`config.mk`:
```
export PLATFORM = asap7
export DESIGN_NAME = bcd_rtc_core_flat
export DESIGN_NICKNAME = d
export VERILOG_FILES = /design/src/rtl/bcd_rtc_core_pkg.sv /design/src/rtl/bcd_rtc_core_if.sv /design/src/rtl/bcd_rtc_core_bcd2_wrap_counter.sv /design/src/rtl/bcd_rtc_core.sv /design/src/flat_wrapper.sv
export SDC_FILE = /design/constraint.sdc
export NUM_CORES = 1
export LEC_CHECK = 0
export BUFFER_PORTS_ARGS = -buffer_cell BUFx4_ASAP7_75t_R
export CAP_MARGIN = 25
export CORE_MARGIN = 1.2
export CORE_UTILIZATION = 60
export CORNER = BC
export CTS_CLUSTER_DIAMETER = 25
export DETAILED_ROUTE_END_ITERATION = 16
export PLACE_DENSITY_LB_ADDON = 0.3
export SLEW_MARGIN = 15
export SYNTH_ARGS = -nofsm -noshare
export SYNTH_HDL_FRONTEND = slang
export SYNTH_HIERARCHICAL = 1
export SYNTH_MINIMUM_KEEP_SIZE = 0
export SYNTH_SLANG_ARGS = --single-unit
```
`constraint.sdc`:
```
# times in ps, capacitances in fF
create_clock -name clk -period 1273 [get_ports clk]
set_clock_uncertainty 5 [all_clocks]
set_input_delay 254.6 -clock clk [delete_from_list [all_inputs] [get_ports clk]]
set_output_delay 254.6 -clock clk [all_outputs]
set_load 10 [all_outputs]
```
`src/rtl/bcd_rtc_core_pkg.sv`:
```
// Shared constants and BCD calendar helpers for the real-time clock core.
// Reset date, weekday encoding, month lengths, leap-year and 4-digit BCD increment.
package bcd_rtc_core_pkg;

  typedef enum logic [3:0] {
    WD_SUN = 4'd0,
    WD_MON = 4'd1,
    WD_TUE = 4'd2,
    WD_WED = 4'd3,
    WD_THU = 4'd4,
    WD_FRI = 4'd5,
    WD_SAT = 4'd6
  } weekday_e;

  localparam logic [15:0] RST_YEAR   = 16'h2023;
  localparam logic [7:0]  RST_MONTH  = 8'h01;
  localparam logic [7:0]  RST_DAY    = 8'h01;
  localparam logic [7:0]  RST_HOUR   = 8'h00;
  localparam logic [7:0]  RST_MINUTE = 8'h00;
  localparam logic [7:0]  RST_SEC    = 8'h00;
  localparam logic [3:0]  RST_WEEK   = WD_SUN;

  localparam logic [7:0] MLEN_28 = 8'h28;
  localparam logic [7:0] MLEN_29 = 8'h29;
  localparam logic [7:0] MLEN_30 = 8'h30;
  localparam logic [7:0] MLEN_31 = 8'h31;

  localparam logic [7:0] SEC_WRAP   = 8'h59;
  localparam logic [7:0] MIN_WRAP   = 8'h59;
  localparam logic [7:0] HOUR_WRAP  = 8'h23;
  localparam logic [7:0] MONTH_WRAP = 8'h12;

  // 10*T + U is divisible by 4 iff (2*T + U) is, so only T's parity matters.
  function automatic logic bcd2_div4(input logic [7:0] v);
    if (v[4]) return (v[3:0] == 4'd2) || (v[3:0] == 4'd6);
    else      return (v[3:0] == 4'd0) || (v[3:0] == 4'd4) || (v[3:0] == 4'd8);
  endfunction

  function automatic logic is_leap(input logic [15:0] y);
    if (y[7:0] != 8'h00) return bcd2_div4(y[7:0]);
    else                 return bcd2_div4(y[15:8]);
  endfunction

  function automatic logic [7:0] month_len(input logic [7:0] m, input logic leap);
    case (m)
      8'h02:                      return leap ? MLEN_29 : MLEN_28;
      8'h04, 8'h06, 8'h09, 8'h11: return MLEN_30;
      default:                    return MLEN_31;
    endcase
  endfunction

  function automatic logic [15:0] bcd4_inc(input logic [15:0] v);
    logic [15:0] r;
    logic        c;
    r = v;
    c = 1'b1;
    for (int i = 0; i < 4; i++) begin
      if (c) begin
        if (v[4*i +: 4] >= 4'd9) begin
          r[4*i +: 4] = 4'd0;
        end else begin
          r[4*i +: 4] = v[4*i +: 4] + 4'd1;
          c = 1'b0;
        end
      end
    end
    return r;
  endfunction

endpackage

```
`src/rtl/bcd_rtc_core_if.sv`:
```
// Control, load and time-readout bundle of the RTC core.
// master drives run/load and reads the time; slave is the core.
interface bcd_rtc_core_if;
  logic        run;
  logic        load;
  logic [15:0] load_year;
  logic [7:0]  load_month;
  logic [7:0]  load_day;
  logic [7:0]  load_hour;
  logic [7:0]  load_minute;
  logic [7:0]  load_sec;
  logic [3:0]  load_week;
  logic [15:0] year;
  logic [7:0]  month;
  logic [7:0]  day;
  logic [7:0]  hour;
  logic [7:0]  minute;
  logic [7:0]  sec;
  logic [3:0]  week;
  logic        tick_1hz;

  modport master (
    output run, load, load_year, load_month, load_day, load_hour, load_minute, load_sec, load_week,
    input  year, month, day, hour, minute, sec, week, tick_1hz
  );

  modport slave (
    input  run, load, load_year, load_month, load_day, load_hour, load_minute, load_sec, load_week,
    output year, month, day, hour, minute, sec, week, tick_1hz
  );
endinterface

```
`src/rtl/bcd_rtc_core_bcd2_wrap_counter.sv`:
```
// Two-digit BCD counter with load, programmable wrap and restart values.
// Registered count; carry_out is combinational so a whole carry chain settles in one edge.
module bcd2_wrap_counter (
  input  logic       clk,
  input  logic       rst,
  input  logic [7:0] rst_val,
  input  logic       load,
  input  logic [7:0] load_val,
  input  logic       inc,
  input  logic [7:0] wrap_val,
  input  logic [7:0] restart_val,
  output logic [7:0] q,
  output logic       carry_out
);

  // >= rather than == so a loaded out-of-range value still wraps instead of locking up.
  logic       at_wrap;
  logic [7:0] nxt;

  assign at_wrap   = (q >= wrap_val);
  assign carry_out = inc && at_wrap;

  always_comb begin
    nxt = q;
    if (at_wrap)              nxt = restart_val;
    else if (q[3:0] >= 4'd9)  nxt = {q[7:4] + 4'd1, 4'd0};
    else                      nxt = {q[7:4], q[3:0] + 4'd1};
  end

  always_ff @(posedge clk) begin
    if (rst)       q <= rst_val;
    else if (load) q <= load_val;
    else if (inc)  q <= nxt;
  end

endmodule

```
`src/rtl/bcd_rtc_core.sv`:
```
// BCD calendar clock: 1 Hz prescaler plus sec..year carry chain, all outputs registered.
// Load wins over a coincident tick and clears the prescaler; run=0 freezes everything.
module bcd_rtc_core
  import bcd_rtc_core_pkg::*;
#(
  parameter int CLK_HZ = 100_000_000
) (
  input  logic            clk,
  input  logic            rst,
  bcd_rtc_core_if.slave   bus
);

  localparam int             PW = (CLK_HZ > 1) ? $clog2(CLK_HZ) : 1;
  localparam logic [PW-1:0]  TC = PW'(CLK_HZ - 1);

  logic [PW-1:0] presc;
  logic          tick;
  logic          tick_q;
  logic [15:0]   year_q;
  logic [3:0]    week_q;
  logic [7:0]    sec_q, minute_q, hour_q, day_q, month_q;
  logic          c_sec, c_minute, c_hour, c_day, c_month;
  logic [7:0]    mlen;

  assign tick = bus.run && !bus.load && (presc == TC);
  assign mlen = month_len(month_q, is_leap(year_q));

  bcd2_wrap_counter u_sec (
    .clk(clk), .rst(rst), .rst_val(RST_SEC), .load(bus.load), .load_val(bus.load_sec),
    .inc(tick), .wrap_val(SEC_WRAP), .restart_val(8'h00), .q(sec_q), .carry_out(c_sec)
  );

  bcd2_wrap_counter u_minute (
    .clk(clk), .rst(rst), .rst_val(RST_MINUTE), .load(bus.load), .load_val(bus.load_minute),
    .inc(c_sec), .wrap_val(MIN_WRAP), .restart_val(8'h00), .q(minute_q), .carry_out(c_minute)
  );

  bcd2_wrap_counter u_hour (
    .clk(clk), .rst(rst), .rst_val(RST_HOUR), .load(bus.load), .load_val(bus.load_hour),
    .inc(c_minute), .wrap_val(HOUR_WRAP), .restart_val(8'h00), .q(hour_q), .carry_out(c_hour)
  );

  bcd2_wrap_counter u_day (
    .clk(clk), .rst(rst), .rst_val(RST_DAY), .load(bus.load), .load_val(bus.load_day),
    .inc(c_hour), .wrap_val(mlen), .restart_val(8'h01), .q(day_q), .carry_out(c_day)
  );

  bcd2_wrap_counter u_month (
    .clk(clk), .rst(rst), .rst_val(RST_MONTH), .load(bus.load), .load_val(bus.load_month),
    .inc(c_day), .wrap_val(MONTH_WRAP), .restart_val(8'h01), .q(month_q), .carry_out(c_month)
  );

  always_ff @(posedge clk) begin
    if (rst) begin
      presc  <= '0;
      tick_q <= 1'b0;
      year_q <= RST_YEAR;
      week_q <= RST_WEEK;
    end else begin
      tick_q <= tick;
      if (bus.load)     presc <= '0;
      else if (bus.run) presc <= (presc == TC) ? '0 : presc + PW'(1);
      if (bus.load)         year_q <= bus.load_year;
      else if (c_month)     year_q <= bcd4_inc(year_q);
      // The weekday follows every day advance, including month and year rollovers.
      if (bus.load)         week_q <= bus.load_week;
      else if (c_hour)      week_q <= (week_q >= WD_SAT) ? 4'd0 : week_q + 4'd1;
    end
  end

  assign bus.year     = year_q;
  assign bus.month    = month_q;
  assign bus.day      = day_q;
  assign bus.hour     = hour_q;
  assign bus.minute   = minute_q;
  assign bus.sec      = sec_q;
  assign bus.week     = week_q;
  assign bus.tick_1hz = tick_q;

endmodule

```
`src/flat_wrapper.sv`:
```
// flat-port wrapper written by rule: the top's interface ports become plain ports
module bcd_rtc_core_flat import bcd_rtc_core_pkg::*;
#(
  parameter int CLK_HZ = 100_000_000
)
  (clk, rst, bus_run, bus_load, bus_load_year, bus_load_month, bus_load_day, bus_load_hour, bus_load_minute, bus_load_sec, bus_load_week, bus_year, bus_month, bus_day, bus_hour, bus_minute, bus_sec, bus_week, bus_tick_1hz);
  bcd_rtc_core_if bus_i ();
  input  logic clk;
  input  logic rst;
  input wire logic [$bits(bus_i.run)-1:0] bus_run;
  input wire logic [$bits(bus_i.load)-1:0] bus_load;
  input wire logic [$bits(bus_i.load_year)-1:0] bus_load_year;
  input wire logic [$bits(bus_i.load_month)-1:0] bus_load_month;
  input wire logic [$bits(bus_i.load_day)-1:0] bus_load_day;
  input wire logic [$bits(bus_i.load_hour)-1:0] bus_load_hour;
  input wire logic [$bits(bus_i.load_minute)-1:0] bus_load_minute;
  input wire logic [$bits(bus_i.load_sec)-1:0] bus_load_sec;
  input wire logic [$bits(bus_i.load_week)-1:0] bus_load_week;
  output wire logic [$bits(bus_i.year)-1:0] bus_year;
  output wire logic [$bits(bus_i.month)-1:0] bus_month;
  output wire logic [$bits(bus_i.day)-1:0] bus_day;
  output wire logic [$bits(bus_i.hour)-1:0] bus_hour;
  output wire logic [$bits(bus_i.minute)-1:0] bus_minute;
  output wire logic [$bits(bus_i.sec)-1:0] bus_sec;
  output wire logic [$bits(bus_i.week)-1:0] bus_week;
  output wire logic [$bits(bus_i.tick_1hz)-1:0] bus_tick_1hz;
  assign bus_i.run = bus_run;
  assign bus_i.load = bus_load;
  assign bus_i.load_year = bus_load_year;
  assign bus_i.load_month = bus_load_month;
  assign bus_i.load_day = bus_load_day;
  assign bus_i.load_hour = bus_load_hour;
  assign bus_i.load_minute = bus_load_minute;
  assign bus_i.load_sec = bus_load_sec;
  assign bus_i.load_week = bus_load_week;
  assign bus_year = bus_i.year;
  assign bus_month = bus_i.month;
  assign bus_day = bus_i.day;
  assign bus_hour = bus_i.hour;
  assign bus_minute = bus_i.minute;
  assign bus_sec = bus_i.sec;
  assign bus_week = bus_i.week;
  assign bus_tick_1hz = bus_i.tick_1hz;
  bcd_rtc_core #(.CLK_HZ(CLK_HZ)) u_core (.clk(clk), .rst(rst), .bus(bus_i));
endmodule
```
==> impl_metrics.toml, run 1 <==
[sta]
drv_slew = 0
final_hold_viol_count = 0
setup_viol_count_final = 0
fin_setup_tns_ps = 0
fmaxAchievable_mhz = 1570
worst_pin_slew_ps = 135
rsz0062_at_grt = "false"
post-route-period-util_pct = 50.1
slew_headroom_pct = 57.9
min_period_ps = 637

[global_route]
grt_pass1_wl_um = 3460
grt_max_degree = 72
grt_pass1_vias = 7868
grt.overflow.total = 0
grt_use_total_pct = 11.1

[clock_tree]
post_cts_resized = 0
htree_levels = 3
cts_tree = "done"
clkLatencyLatePin_ps = 50
cts_buffers = 9
ctsLongestPathBuffers = 2
postCtsSetupBuffers = 0
clk_pin_slew_ps = 21
cts_sinks = 88
cts_root_buf = "BUFx4"
cts.hold.buffers_added = 0

[pwr]
p_int_mw = 0.237
clkPwrFrac_pct = 23.4
p_comb_share_pct = 42.4
p_leak_nw = 74.8
p_seq_share_pct = 34.2
p_switching_mw = 0.140
p_sw_share_pct = 37.2
ir_drop_uv = 1040
powerDensity_nw_per_um2 = 3060
power_mw = 0.377

[setup_path]
path_max_fanout = 60
timing.rr.start = "u_core/u_month/q[4]"
critPathKind = "input pin to register"
arrival_ps = 674
startpoint = "bus_load"
worst_setup_path_end_kind = "register"
cp-start-kind = "input pin"
crit_required_ps = 1310

[final_layout]
seqCellArea_um2 = 25.7
diodes = 0
fillers = 883
instances_no_fill = 1216
nNetsFinal = 1181
multiInputGateArea_um2 = 68.6
area_growth_pct = 23.1
drive_gt1_share_pct = 34.7

[floorplanning]
start_util_pct = 61.4
dieArea_um2 = 235
coreArea_um2 = 163
ioPinCount = 125
die_width_um = 15.3
rows = 47
die_h_um = 15.3

[logic_synthesis]
synth-warning-count = 38
synth_cells = 850
ys_seq_elements = 88
synth.largest_area_cell = "DFFHQNx1"
synth_seq_area_share_pct = 25.6
syn_area_um2 = 100
synthFlopType = "DFFHQNx1"
synthArstFlopShare_pct = 0
yosysMostFrequentCell = "AO21x1"
synth.area.top_cells = "DFFHQNx1 26%, AO21x1 9.0%, AND3x1 6.2%"
synth.avg_cell_area_um2 = 0.118
synth_commonest_cells = "103 x AO21x1, 88 x DFFHQNx1, 87 x INVx1"
yosys.area.top_type_share_pct = 25.6
synth_cell_types = 44

[job]
cap_violations = 0

[drt]
drtIter0Drc = 252
viasPerCell = 7.02
m2Wirelength_um = 818
m4_length_um = 235
wl_per_cell_um = 1.78
wl_m3_um = 1030
ant_nets = 0
drt_wl_total_um = 2160
drtPass1Iterations = 4
vias = 8540
drc = 0

[place]
io_buffers = 124
placedCellCount = 1200
dp.final_hpwl_um = 1610
globalplace.congestion = 0.568

[run_status]
run_status = "completed"

[worst_hold_path]
hold_start = "u_core/u_hour/q[2]"
min_path_type = "register to register"
## routing by layer
metal | global-route usage, % | share of wire [%] | up-vias
M4 | 2.98 | 11 | 76
M2 | 25.5 | 38 | 4431
M3 | 22.0 | 48 | 566
M1 | - | - | 3467
M5 | 3.41 | 3.5 | 0
M7 | 0 | 0 | -
M6 | 0 | 0 | 0
## kinds of logic after synthesis
kind of cell	Yosys count	share of synthesized area [%]
AND/OR/NAND/NOR	319	29.5
AO/OA/AOI/OAI	270	29.7
buffers and inverters	113	5.84
flip-flops	88	25.6
XOR/XNOR	53	8.57
adder cells (fa/ha/maj)	5	0.655
other	2	0.0873
## per-stage QoR
step | setup slack [ps] | hold WS, ps | instance area (um2) | utilization, %
final | 636 | 41.0 | 123 | 75.6
after global routing | 636 | 42.8 | 123 | 75.6
after CTS | 655 | 41.0 | 123 | 75.6
after detailed placement | 596 | 40.7 | 120 | 73.8
after global placement | 602 | 40.4 | 120 | 73.8
after floorplan | 683 | 38.0 | 107 | -
## path summary, 6_finish.rpt
check,end,slack (ps),cells after the start
setup reg to reg,u_core/bus.year[11],835,16
setup / recovery,u_core/bus.year[11],636,12
hold reg to reg,u_core/u_hour/q[2],41,1
hold / removal,u_core/u_hour/q[2],41,1
## registers in the layout, summed over array words and instances, names as in the netlist
signal               cells
u_core/presc            27
u_core/bus.year         16
u_core/u_day/q           8
u_core/u_hour/q          8
u_core/u_minute/q        8
u_core/u_month/q         8
u_core/u_sec/q           8
u_core/bus.week          4
u_core/bus.tick_1hz      1
## critical path, cell delays in order
cell,delay (ps)
BUFx4,36
INVx1,77
AND2x2,43
AND2x2,26
AND2x2,25
AND2x2,29
AND2x2,29
AND2x2,25
AO31x2,30
NAND2x1,25
AO32x1,23
AND2x2,15
## power groups by stage
stage	sequential [mW]	clock [mW]	combinational, mW
final	0.129	0.0882	0.160
after global routing	0.130	0.0918	0.165
after global placement	0.133	0	0.158
after floorplan	0.130	0	0.130
after detailed placement	0.133	0	0.159
after CTS	0.129	0.0884	0.159
## cell type report
| type | count | area share (%) |
|---|---|---|
| Inverter | 87 | 3.09 |
| Tap cell | 94 | 2.22 |
| Clock buffer | 12 | 1.64 |
| Clock inverter | 4 | 0.686 |
| Multi-Input combinational cell | 647 | 55.6 |
| Timing Repair Buffer | 124 | 10.3 |
| Tie cell | 160 | 5.68 |
| Sequential cell | 88 | 20.8 |
## layout by cell type (no fill, tap or decap), types with 28 or more instances in the layout
cell | synthesis | routed
AND3x1 | 71 | 71
DFFHQNx1 | 88 | 88
INVx1 | 87 | 87
TIEHIx1 | 1 | 31
NOR2x1 | 42 | 42
TIELOx1 | 1 | 129
OA21x2 | 50 | 50
AND2x2 | 51 | 51
AO21x1 | 103 | 103
OA211x2 | 36 | 36
BUFx4 | 0 | 133
XOR2x2 | 28 | 28
OR3x1 | 43 | 43
NAND2x1 | 30 | 30
Power figures use the tool's default switching activity.
==> run 2: changes to the inputs <==
--- a/config.mk
+++ b/config.mk
@@ -8,7 +8,7 @@
 export BUFFER_PORTS_ARGS = -buffer_cell BUFx4_ASAP7_75t_R
 export CAP_MARGIN = 25
 export CORE_MARGIN = 1.2
-export CORE_UTILIZATION = 60
+export CORE_UTILIZATION = 58
 export CORNER = BC
 export CTS_CLUSTER_DIAMETER = 25
 export DETAILED_ROUTE_END_ITERATION = 16
==> constraint.sdc (replaced) <==
# times in ps, capacitances in fF
create_clock -name clk -period 630 [get_ports clk]
set_clock_uncertainty 5 [all_clocks]
set_input_delay 126 -clock clk [delete_from_list [all_inputs] [get_ports clk]]
set_output_delay 126 -clock clk [all_outputs]
set_load 10 [all_outputs]
==> impl_metrics.toml, run 2 (same netlist as run 1, synthesis figures left out) <==
[run_status]
run_status = "completed"

[drt]
drc = 0
viasPerCell = 6.96
vias = 8489
drtIter0Drc = 239
wl_per_cell_um = 1.77
drtPass1Iterations = 4
drt_wl_total_um = 2150
ant_nets = 0

[global_route]
grt_pass1_wl_um = 3490
grt_use_total_pct = 10.7
grt_pass1_vias = 7801
grt.overflow.total = 0
grt_max_degree = 72

[setup_path]
arrival_ps = 475
startpoint = "bus_load"
critPathKind = "input pin to register"
critPathSlowestCell = "BUFx4"
crit_top_cell = "AND2x2"
critPathMaxStageDelay_ps = 41
timing.rr.start = "u_core/u_month/q[4]"
path_max_fanout = 60
cp-start-kind = "input pin"
crit_required_ps = 666
cp_top_family = "simple AND/OR/NAND/NOR gates"
cp_cell_sequence = "BUFx4, INVx1, AND2x2, AND2x2, AND2x2, AND2x2, AND2x2, AND2x2, AO31x2, NAND2x1, AO32x1, AND2x2"
critical_path_buf_inv_count = 2
worst_setup_path_end_kind = "register"

[worst_hold_path]
hold_start = "u_core/u_sec/q[2]"
min_path_type = "register to register"

[final_layout]
nNetsFinal = 1182
diodes = 0
drive_gt1_share_pct = 34.7
final_cell_mix = "133 x BUFx4, 129 x TIELOx1, 103 x AO21x1"
max_flop_register = "u_core/presc"
largest_register_ffs = 27
area_growth_pct = 23.2
instances_no_fill = 1219
fillers = 928
layout_commonest_cell = "BUFx4"

[place]
io_buffers = 124
dpl_worst_slack_ps = 138
dp.final_hpwl_um = 1630
placedCellCount = 1203
globalplace.congestion = 0.567

[sta]
drv_slew = 0
slew_headroom_pct = 57.3
fin_setup_tns_ps = 0
min_period_ps = 439
fin_ws_ps = 191
final_hold_viol_count = 0
fmaxAchievable_mhz = 2280
worst_pin_slew_ps = 136
setup_viol_count_final = 0
post-route-period-util_pct = 69.7
rsz0062_at_grt = "false"

[pwr]
p_sw_share_pct = 37.2
powerDensity_nw_per_um2 = 6170
p_comb_share_pct = 42.4
p_leak_nw = 74.8
p_int_mw = 0.479
p_switching_mw = 0.283
ir_drop_uv = 2470
p_seq_share_pct = 34.2
power_mw = 0.762
clkPwrFrac_pct = 23.4

[clock_tree]
cts_tree = "done"
htree_levels = 3
ctsLongestPathBuffers = 2
clkLatencyLatePin_ps = 51
cts_sinks = 88
postCtsSetupBuffers = 0
cts_buffers = 9
post_cts_resized = 0
cts.hold.buffers_added = 0
cts_root_buf = "BUFx4"
clk_pin_slew_ps = 22

[floorplanning]
start_util_pct = 59.1
dieArea_um2 = 241
die_width_um = 15.5
coreArea_um2 = 169
rows = 48
die_h_um = 15.5
ioPinCount = 125

[job]
cap_violations = 0
==> run 2: changes by cell type in the layout (fill, tap and decap cells not counted), sizes merged <==
cell / previous run / this run
BUF: 136 / 137
==> run 2: worst paths after layout <==
kind | cells past startpoint | slack, ps | endpoint
max | 12 | 191 | u_core/bus.year[11]
min | 1 | 41 | u_core/u_sec/q[2]
max reg2reg | 16 | 193 | u_core/bus.year[11]
min reg2reg | 1 | 41 | u_core/u_sec/q[2]
==> run 2: stage by stage <==
stage / hold WS (ps) / cell area (um2) / utilization, %
final: 41.1 / 123 / 72.9
after detailed placement: 40.5 / 121 / 71.2
after floorplan: 38.0 / 107 / -
after global placement: 40.2 / 121 / 71.2
after CTS: 40.6 / 123 / 72.9
after global routing: 43.2 / 123 / 72.9
==> run 2: area by class of cell <==
| type | count | area (um2) | share of cell area [%] |
|---|---|---|---|
| Inverter | 87 | 3.81 | 3.08 |
| Multi-Input combinational cell | 647 | 68.6 | 55.5 |
| Timing Repair Buffer | 125 | 12.7 | 10.3 |
| Clock buffer | 12 | 2.03 | 1.64 |
| Tap cell | 96 | 2.80 | 2.27 |
| Clock inverter | 4 | 0.846 | 0.685 |
| Sequential cell | 88 | 25.7 | 20.8 |
| Tie cell | 160 | 7.00 | 5.67 |
==> run 2: power by group through the flow <==
stage	sequential, mW	clock, mW	combinational [mW]
after floorplan	0.263	0	0.263
after global placement	0.268	0	0.319
after detailed placement	0.269	0	0.321
after CTS	0.260	0.179	0.322
after global routing	0.262	0.185	0.334
final	0.261	0.179	0.323
==> run 2: worst reg2reg max path, delay by kind of cell (launching register included) <==
family / cells / stage delay (ps)
flip-flops: 1 / 55
AO/OA/AOI/OAI: 7 / 144
AND/OR/NAND/NOR: 7 / 187
buffers and inverters: 2 / 40
==> run 2: routing by layer <==
layer | track usage, % | vias to the layer above | wire length (um)
M7 | 0 | - | 0
M6 | 0 | 0 | 0
M5 | 3.56 | 0 | 85
M4 | 2.55 | 86 | 185
M3 | 22.0 | 467 | 1070
M2 | 23.8 | 4470 | 809
M1 | - | 3466 | -
